==> src/rtl/spi_adc_reader.sv <==
// SPI master that reads fixed-length frames from a serial ADC and extracts a data field.
// Supports single-shot and continuous conversion with a start/busy/valid handshake.
module spi_adc_reader #(
  parameter int CLKS_PER_HALF_BIT = 5,
  parameter int CPOL              = 1,
  parameter int CPHA              = 1,
  parameter int FRAME_BITS        = 16,
  parameter int DATA_MSB          = 12,
  parameter int DATA_LSB          = 5,
  parameter int CS_SETUP_CLKS     = 1,
  parameter int QUIET_CLKS        = 7
) (
  input  logic                         i_Clk,
  input  logic                         i_Rst,
  input  logic                         i_Start,
  input  logic                         i_Continuous,
  output logic                         o_Busy,
  output logic [DATA_MSB-DATA_LSB:0]   o_Data,
  output logic [FRAME_BITS-1:0]        o_Frame,
  output logic                         o_Data_Valid,
  output logic                         o_SPI_Clk,
  output logic                         o_SPI_CS_n,
  output logic                         o_SPI_MOSI,
  input  logic                         i_SPI_MISO,
  output logic [1:0]                   o_State
);

  // Handshake: i_Start is a one-cycle request; o_Busy is high from the cycle after an
  // accepted request until IDLE is re-entered; o_Data_Valid pulses once per completed
  // frame, on the first cycle CS_n is high again, and o_Data/o_Frame hold until the next.

  typedef enum logic [1:0] {
    IDLE  = 2'd0,
    SETUP = 2'd1,
    SHIFT = 2'd2,
    QUIET = 2'd3
  } state_t;

  localparam logic [15:0] HALF_LAST  = 16'(CLKS_PER_HALF_BIT - 1);
  localparam logic [15:0] SETUP_LAST = 16'(CS_SETUP_CLKS - 1);
  localparam logic [15:0] QUIET_LAST = 16'(QUIET_CLKS - 1);
  localparam logic [7:0]  EDGES_ALL  = 8'(2 * FRAME_BITS);

  state_t                  state, state_nxt;
  logic [15:0]             cnt;
  logic [7:0]              edges;
  logic                    pending;
  logic                    sclk;
  logic [FRAME_BITS-1:0]   shift_q;
  logic                    toggle;
  logic                    sample;
  logic                    done;
  logic                    enter_setup;

  always_ff @(posedge i_Clk) begin
    if (i_Rst) state <= IDLE;
    else       state <= state_nxt;
  end

  always_comb begin
    state_nxt   = state;
    toggle      = 1'b0;
    done        = 1'b0;
    case (state)
      IDLE:  if (i_Start || i_Continuous || pending) state_nxt = SETUP;
      SETUP: if (cnt == SETUP_LAST) state_nxt = SHIFT;
      SHIFT: begin
        if (cnt == HALF_LAST) begin
          if (edges == EDGES_ALL) begin
            state_nxt = QUIET;
            done      = 1'b1;
          end else begin
            toggle = 1'b1;
          end
        end
      end
      QUIET: if (cnt == QUIET_LAST) state_nxt = (i_Continuous || pending) ? SETUP : IDLE;
      default: state_nxt = IDLE;
    endcase
    enter_setup = (state_nxt == SETUP) && (state != SETUP);
    // edges counts toggles already made, so an even count means the next one is leading.
    sample      = toggle && ((CPHA != 0) ? edges[0] : ~edges[0]);
  end

  always_ff @(posedge i_Clk) begin
    if (i_Rst) begin
      cnt          <= '0;
      edges        <= '0;
      pending      <= 1'b0;
      sclk         <= 1'(CPOL);
      shift_q      <= '0;
      o_Frame      <= '0;
      o_Data       <= '0;
      o_Data_Valid <= 1'b0;
    end else begin
      o_Data_Valid <= done;
      if (state_nxt != state || state == IDLE || toggle) cnt <= '0;
      else                                               cnt <= cnt + 16'd1;
      if (state != SHIFT) edges <= '0;
      else if (toggle)    edges <= edges + 8'd1;
      if (toggle) sclk <= ~sclk;
      if (sample) shift_q <= {shift_q[FRAME_BITS-2:0], i_SPI_MISO};
      if (done) begin
        o_Frame <= shift_q;
        o_Data  <= shift_q[DATA_MSB:DATA_LSB];
      end
      if (enter_setup)                    pending <= 1'b0;
      else if (i_Start && state != IDLE)  pending <= 1'b1;
    end
  end

  assign o_Busy     = (state != IDLE);
  assign o_SPI_CS_n = ~((state == SETUP) || (state == SHIFT));
  assign o_SPI_Clk  = sclk;
  assign o_SPI_MOSI = 1'b0;
  assign o_State    = state;

endmodule

==> config.mk <==
export PLATFORM = ihp-sg13g2
export DESIGN_NAME = spi_adc_reader
export DESIGN_NICKNAME = d
export VERILOG_FILES = /design/src/rtl/spi_adc_reader.sv
export SDC_FILE = /design/constraint.sdc
export NUM_CORES = 1
export LEC_CHECK = 0
export BUFFER_PORTS_ARGS = -buffer_cell sg13g2_buf_2
export CORE_ASPECT_RATIO = 2
export CORE_UTILIZATION = 36
export CTS_CLUSTER_DIAMETER = 200
export DETAILED_ROUTE_END_ITERATION = 10
export GPL_ROUTABILITY_DRIVEN = 0
export PLACE_DENSITY_LB_ADDON = 0.08
export SYNTH_ARGS = -nofsm -noshare
export SYNTH_HDL_FRONTEND = slang
export SYNTH_SLANG_ARGS = --single-unit
==> constraint.sdc <==
create_clock -name i_Clk -period 3.9 [get_ports i_Clk]
set_input_delay 0.78 -clock i_Clk [delete_from_list [all_inputs] [get_ports i_Clk]]
set_output_delay 0.78 -clock i_Clk [all_outputs]
set_load 0.01 [all_outputs]
* Word level (Yosys, flattened, before mapping)
Cells that the tools add are included. Widths: inputs -> output; s select.
Cells by class: bitwise gates (word level) 2, muxes and demuxes 13, reductions and logical operators 15, add/subtract/negate cells 2, equality and inequality tests 10
Operators by type and width (count):
- $eq 16x3->1 const B | 2
- $add 16x1->16 const B | 1
- $logic_not 16->1 | 1
- $mux 2 | 5
- $add 8x1->8 const B | 1
- $eq 8x6->1 const B | 1
- $pmux 2 s4 | 1
- $mux 1 | 7
- $logic_or 1x1->1 | 6
- $reduce_or 2->1 | 3
- $eq 2x1->1 const B | 2
- $eq 2x2->1 const B | 2
- $logic_and 1x1->1 | 3
- $logic_not 2->1 | 1
- $ne 2x1->1 const B | 1
- $ne 2x2->1 | 1
- $ne 2x2->1 const B | 1
- $not 1->1 | 2
- $reduce_bool 2->1 | 1
Storage, ports and cells: bits of input ports 5, register bits after elaboration 69

* Longest topological paths before layout
Gate-level depths: netlist of the first run.
depth after elaboration 8, mapped depth 8, depth with buffers taken out 5

* Least setup slack after synthesis of the first run
OpenSTA, ideal clock, no wires.
path type input to register, from in i_Rst, to reg cnt[14], stages 6, path slack 2.565 ns, library setup time 0.121 ns, arrival 1.213 ns, path buffers 2, cell sequence nor2b_1 -> o21ai_1 -> buf_2 -> nand2b_1 -> buf_2 -> nor2_1
Between the ends: longest elaborated chain between the ends 1
RTL lines:
- start: declaration | RTL line 14 | input logic i_Rst,
- $reduce_or 2->1 (no line)
- end signal: assignment | RTL line 98 | else cnt <= cnt + 16'd1;
- end: declaration | RTL line 45 | logic [15:0] cnt;
Every way passes these cells. A chain may end at the register's enable or synchronous reset.

* Worst setup path after layout of the first run
from reg cnt[12], to reg cnt[11]
Between the ends: longest elaborated chain between the ends 7, elaborated cells on any way between the ends 13
RTL lines:
- $eq 16x3->1 (tied with other cells) | RTL line 77 | QUIET: if (cnt == QUIET_LAST) state_nxt = (i_Continuous || pending) ? SETUP : IDLE;
- $mux 2 (on tied branches) | RTL line 77, 66, 68
- $pmux 2 s4 | RTL line 64 | case (state)
- $ne 2x2->1 | RTL line 97 | if (state_nxt != state || state == IDLE || toggle) cnt <= '0;
- $logic_or 1x1->1 | RTL line 97
- $logic_or 1x1->1 (*) | RTL line 97
- $reduce_or 2->1 (no line) (*)
Every way passes the cells marked *; elsewhere a longest branch is shown, timed or not.

==> metrics.md, run 1 <==
| Metric | Value |
|---|---|
| Metal4 wire length | `134 um` |
| Status | `finished with violations` |
| Failing checks | `max-fanout violations` |
| Antenna Nets Post-Route | `0` |
| Sink Count | `around 60` |
| WL/cell | `~21 um` |
| Largest net degree at the start of global routing | `17` |
| Share of cells above drive strength 1 | `14.1%` |
| Die W | `122 um` |
| CP Class | `flip-flop to flip-flop` |
| Worst-Skew Late Latency | `between 0.2 and 0.3 ns` |
| Fill cell count | `889` |
| CTS H-tree lvls | `4` |
| IO Pins | `36` |
| Remaining DRCs | `0` |
| Max-fanout violation count | `1` |
| #FFs+latches synth | `61` |
| Worst setup EP type | `flip-flop` |
| Vias in the first global route | `~2.2k` |
| Post-CTS resize count | `0` |
| Power share of the clock group | `46.5%` |
| Num CTS Buffers | `17` |
| Nets | `~400` |
| Final Skew | `roughly 0.0090 ns` |
| R2r setup slk | `2.10 ns` |
| TritonCTS clock tree | `done` |
| CTS Buffer Depth | `2` |
| Total negative slack | `0 ns` |
| Global Route Usage Sum | `4.93%` |
| Sequential power share | `48.2%` |
| Pins over their slew limit | `0` |
| Number of max-cap violations | `0` |
| Core ar. | `between 10000 and 15000 sq um` |
| Hold crit path type | `flip-flop to flip-flop` |
| Fmax | `555 MHz` |
| Layout Cells excl Fill | `slightly above 400` |
| N_diodes | `0` |
| Post-DR vias/cell | `~5.1` |
| Tap Count | `0` |
| HPWL Detailed | `between 6000 and 7000 um` |
| WP data arrival | `around 2 ns` |
| Minimum clock period | `1.80 ns` |
| Yosys warning count | `1` |
| Root buf cell | `buf_8` |
| Layout area overhead | `24.9%` |
| Final hold violations | `0` |
| Vias | `roughly 2.1k` |
| Net Sw Frac | `around 16%` |
| Hold Buf Count CTS | `0` |
| Critical Path RT | `4.06 ns` |
| Die ar. | `between 20000 and 30000 sq um` |
| 1st-iter DRT viols | `between 70 and 80` |
| Net Switching | `295 uW` |
| Initial antenna violation count | `0` |
| Final Total Pwr | `~1.8 mW` |
| Synth cell types | `30` |
| DR pass1 iterations | `4` |
| Seq/Total Area, Yosys | `54.9%` |
| P per Cell Area | `roughly 270 nW/um^2` |
| Placed instance count | `roughly 380` |
| RSZ-0062 raised after global routing | `no` |
| Metal3 WL | `3150 um` |
| Slew headroom | `between 80% and 90%` |
| Internal Power | `around 1.5 mW` |
| Worst Max-Slew Pin Slew | `between 0.4 and 0.5 ns` |
| Most frequent cells in the layout | `dfrbpq_1, tiehi, nand2_1` |
| Worst-path clk slew | `about 0.03 ns` |
| CP startpoint kind | `flip-flop` |
| Global-route wire length before repair | `13600 um` |
| Row count | `45` |
| Die Y-Extent | `between 200 and 250 um` |
| Mean Syn Cell Area | `approximately 18 sq um` |
| Logic pwr share | `under 10%` |
| Metal2 WL | `a little over 5000 um` |
| Max IR drop VDD | `between 3 and 4 mV` |
| Mapped cell area | `about 5400 sq um` |
| Initial Utilization | `approximately 37%` |
| Postcts setup bufs | `0` |
| Gate count of the mapped netlist | `300` |
| Grt total ovfl | `0` |
| Final setup violation count | `0` |
| Lkg Pwr | `between 500 and 600 nW` |
| IO buf count | `34` |
| Period utilisation layout | `46.2%` |
| Worst-path fanout max | `8` |
| DRT Wirelength | `between 8000 and 9000 um` |
[stage by stage]
stage / worst slack (ns) / instance area, sq um / hold slack (ns) / utilization [%]
after floorplan: 2.57 / 5880 / 0.278 / -
after global placement: 2.12 / 6030 / 0.284 / 41.1
after detailed placement: 2.07 / 6030 / 0.287 / 41.1
after CTS: 2.07 / 6800 / 0.296 / 46.3
after global routing: 1.86 / 6800 / 0.312 / 46.3
final: 2.10 / 6800 / 0.291 / 46.3
[power groups by stage]
| stage | Combinational, mW | Sequential, mW | Clock (mW) |
|---|---|---|---|
| 2_1_floorplan | 0.0783 | 0.875 | 0 |
| 3_3_place_gp | 0.0966 | 0.878 | 0 |
| 3_5_place_dp | 0.0968 | 0.878 | 0 |
| 4_1_cts | 0.0970 | 0.871 | 0.857 |
| 5_1_grt | 0.108 | 0.872 | 0.885 |
| 6_report | 0.0956 | 0.871 | 0.839 |
[cells by family after synthesis]
family,count (synthesis),synth area share (%)
buf+inv,32,5.56
flops,61,54.9
compound gates,26,4.43
mux,16,5.33
other cells,2,0.267
xor+xnor,25,6.66
simple gates,138,22.9
[per-layer routing]
metal   global-route usage, %  share of wire [%]
Metal5                      0                  0
Metal4                  0.139                1.6
Metal3                   6.83                 37
Metal2                   13.3                 61
[critical path, stage by stage (launching register included)]
cell      delay, ns
dfrbpq_1       0.21
nor4_2         0.19
nand4_1        0.43
o21ai_1        0.44
nand2b_1       0.16
buf_1          0.17
nor2_1         0.07
[sequential cells by signal (all words and copies together) (netlist names)]
signal and cells:
cnt 16, pending 1, o_Frame 9, o_SPI_Clk 1, shift_q 16, edges 8, o_Data_Valid 1, o_Data 7
o_State 2
[cells in the mapped netlist]
library cell	count	area, sq um
nor2_2	1	10.9
nand2_1	38	276
buf_4	1	14.5
mux2_1	16	290
nor4_2	4	87.1
and2_1	3	27.2
nor2b_1	19	172
inv_1	6	32.7
and4_1	4	58.1
a221oi_1	1	14.5
o21ai_1	5	45.4
nand3_1	12	109
buf_1	16	116
xnor2_1	13	189
nor3_2	1	16.3
nor4_1	3	32.7
and3_1	3	38.1
buf_2	5	45.4
tielo	1	7.26
or2_1	3	27.2
nor2_1	30	218
tiehi	1	7.26
nor3_1	5	45.4
dfrbpq_1	61	2990
buf_8	4	94.3
nand4_1	6	65.3
nand2b_1	4	36.3
nand3b_1	2	25.4
xor2_1	12	174
a21oi_1	20	181
[cell type report]
type / count / area, sq um / area share [%]
Inverter: 6 / 32.7 / 0.480
Sequential cell: 61 / 2990 / 43.9
Timing Repair Buffer: 50 / 425 / 6.24
Clock inverter: 3 / 16.3 / 0.240
Clock buffer: 17 / 749 / 11.0
Multi-Input combinational cell: 205 / 2140 / 31.5
Tie cell: 62 / 450 / 6.62
[worst paths after layout]
check / from / end / cells after the start
max: cnt[12] / cnt[11] / 6
min reg2reg: o_Frame[3] / o_Frame[3] / 2
max reg2reg: cnt[12] / cnt[11] / 6
min: o_Frame[3] / o_Frame[3] / 2
Power figures use the tool's default switching activity.
==> run 2, diff against run 1 <==
==> constraint.sdc (replaced) <==
create_clock -name i_Clk -period 1.9 [get_ports i_Clk]
set_input_delay 0.38 -clock i_Clk [delete_from_list [all_inputs] [get_ports i_Clk]]
set_output_delay 0.38 -clock i_Clk [all_outputs]
set_load 0.01 [all_outputs]
==> run 2 against run 1 <==
Net effect:
- the flow still finishes with violations (max-fanout violations)
- clock skew decreased by 0.0015 ns
- power rose by 110%
- non-clock buffer count rose by 3
- combinational power increased by 110%
- cell count increased by 0.74%
- design area grew 0.32%
- via count is 3.3% higher
- global-route usage grew 0.21 points
- fmax is 16% higher
- count of clock-buffer cells in the layout unchanged
==> metrics.md, run 2 (synthesis results as in run 1) <==
| Metric | Value |
|---|---|
| Worst Max-Slew Pin Slew | `0.281 ns (-0.167 ns)` |
| Most frequent cells in the layout | `dfrbpq_1, tiehi, nand2_1` |
| Initial Utilization | `37.0% (unchanged)` |
| Max-fanout violation count | `1 (unchanged)` |
| CP startpoint kind | `flip-flop` |
| Worst Setup EP | `shift_q[5]` |
| Metal3 WL | `3180 um (+0.70%)` |
| Hold crit path type | `flip-flop to flip-flop` |
| Number of max-cap violations | `0 (unchanged)` |
| Core ar. | `14700 sq um (unchanged)` |
| Reg2Reg Capture Point | `shift_q[5]` |
| Biggest regs | `cnt x16, shift_q x16, o_Frame x9` |
| Metal2 WL | `5420 um (+5.8%)` |
| Layout Cells excl Fill | `407 (+0.74%)` |
| Vias in the first global route | `2146 (-2.7%)` |
| HPWL Detailed | `6760 um (+3.6%)` |
| Critical Path RT | `2.06 ns (-2.00 ns)` |
| Vias | `2140 (+3.3%)` |
| Largest net degree at the start of global routing | `17 (unchanged)` |
| Final setup violation count | `0 (unchanged)` |
| Die W | `122 um (unchanged)` |
| Reg-to-Reg Start | `cnt[1]` |
| Final Skew | `0.00743 ns (-0.00153 ns)` |
| Total negative slack | `0 ns (unchanged)` |
| Place WS | `0.360 ns (-1.71 ns)` |
| Root buf cell | `buf_8` |
| Period utilisation layout | `81.7% (+35 points)` |
| Antenna Nets Post-Route | `0 (unchanged)` |
| Postcts setup bufs | `0 (unchanged)` |
| Pins over their slew limit | `0 (unchanged)` |
| Metal4 wire length | `238 um (+78%)` |
| Die ar. | `25500 sq um (unchanged)` |
| Remaining DRCs | `0 (unchanged)` |
| Flip-flop and latch area | `2990 sq um (unchanged)` |
| Hold Buf Count CTS | `0 (unchanged)` |
| CTS Buffer Depth | `2 (unchanged)` |
| Fill cell count | `919 (+3.4%)` |
| WL/cell | `21.7 um (+4.4%)` |
| Final hold violations | `0 (unchanged)` |
| Post-DR vias/cell | `5.26 (+2.6%)` |
| Placed instance count | `387 (+0.78%)` |
| Lkg Pwr | `520 nW (-1.1%)` |
| CP startpoint | `cnt[1]` |
| Die Y-Extent | `209 um (unchanged)` |
| Tap Count | `0 (unchanged)` |
| Sink Count | `61 (unchanged)` |
| Worst setup margin | `0.349 ns (-1.75 ns)` |
| IO buf count | `34 (unchanged)` |
| Layout area overhead | `25.3%` |
| IO Pins | `36 (unchanged)` |
| Path depth of the worst reg2reg path | `6 (unchanged)` |
| Slew headroom | `88.8% (+6.7 points)` |
| Minimum clock period | `1.55 ns (-0.251 ns)` |
| Nets | `411 (+0.74%)` |
| Multi-input gate area in the final layout | `2140 sq um (unchanged)` |
| Num CTS Buffers | `17 (unchanged)` |
| Worst-Skew Late Latency | `0.29 ns (about the same)` |
| Grt total ovfl | `0 (unchanged)` |
| DR pass1 iterations | `4 (unchanged)` |
| Failing checks | `max-fanout violations` |
| Fmax | `645 MHz (+16%)` |
| DRT Wirelength | `8850 um (+5.2%)` |
| RSZ-0062 raised after global routing | `no` |
| Final Total Pwr | `3.72 mW (+110%)` |
| R2r setup slk | `0.35 ns (-1.75 ns)` |
| Global-route wire length before repair | `13800 um (+1.5%)` |
| Status | `finished with violations` |
| 1st-iter DRT viols | `108 (+42%)` |
| P per Cell Area | `545 nW/um^2 (+110%)` |
| CP Class | `flip-flop to flip-flop` |
| TritonCTS clock tree | `done` |
| CTS H-tree lvls | `4 (unchanged)` |
| Worst-path fanout max | `8 (unchanged)` |
| Post-DP Area | `6060 sq um (+0.36%)` |
| Initial antenna violation count | `0 (unchanged)` |
| Global Route Usage Sum | `5.14% (+0.21 points)` |
| Row count | `45 (unchanged)` |
| Share of cells above drive strength 1 | `14.0% (-0.10 points)` |
| Design area | `6820 sq um (+0.32%)` |
| WP data arrival | `1.71 ns (-0.25 ns)` |
| Max IR drop VDD | `3.88 mV (-1.7%)` |
| Worst setup EP type | `flip-flop` |
| Post-CTS resize count | `0 (unchanged)` |
| Worst-path clk slew | `0.03 ns (about the same)` |
| N_diodes | `0 (unchanged)` |
==> run 2: changes by cell type in the layout (fill, tap and decap cells not counted), sizes merged <==
| cell | change |
|---|---|
| buf | +3 |
==> run 2: power breakdown <==
part / internal (mW) / switching, mW / total [mW]
logic: 0.0729 / 0.128 / 0.201
registers: 1.77 / 0.0224 / 1.79
clock network: 1.26 / 0.465 / 1.73
total: 3.10 / 0.615 / 3.72
==> run 2: routing by layer <==
| layer | vias to the layer above | global-route usage (%) | share of wire, % |
|---|---|---|---|
| Metal1 | 1199 | - | - |
| Metal4 | 3 | 0 | 2.7 |
| Metal3 | 28 | 6.84 | 36 |
| Metal5 | - | 0 | 0.15 |
| Metal2 | 910 | 14.3 | 61 |
==> run 2: how the worst min path moves through the flow <==
stage	from	endpoint	slack (ns)	cells past startpoint
6_report	o_Frame[13]	o_Frame[13]	0.29	2
4_1_cts	o_Frame[13]	o_Frame[13]	0.30	2
3_5_place_dp	o_Frame[13]	o_Frame[13]	0.29	2
3_3_place_gp	o_Frame[14]	o_Frame[14]	0.28	2
5_1_grt	i_Rst	o_SPI_Clk	0.30	2
2_1_floorplan	shift_q[15]	o_Frame[15]	0.28	2
==> run 2: area by class of cell <==
class                      count  area share, %
multi-input combinational    205           31.4
clock inverter                 3          0.239
clock buffer                  17           11.0
timing repair buffer          53           6.54
tie                           62           6.60
inverter                       6          0.479
sequential                    61           43.8
==> run 2: stage by stage <==
| stage | hold WS, ns | utilization [%] |
|---|---|---|
| after global routing | 0.299 | 46.4 |
| after CTS | 0.296 | 46.4 |
| after global placement | 0.285 | 41.2 |
| after floorplan | 0.278 | - |
| final | 0.291 | 46.4 |
| after detailed placement | 0.288 | 41.2 |
==> run 2: critical path, stage by stage, from the launching register on <==
cell	delay, ns
dfrbpq_1	0.24
buf_1	0.16
nor4_2	0.29
nand3_1	0.22
buf_1	0.24
mux2_1	0.18
nor2b_1	0.10
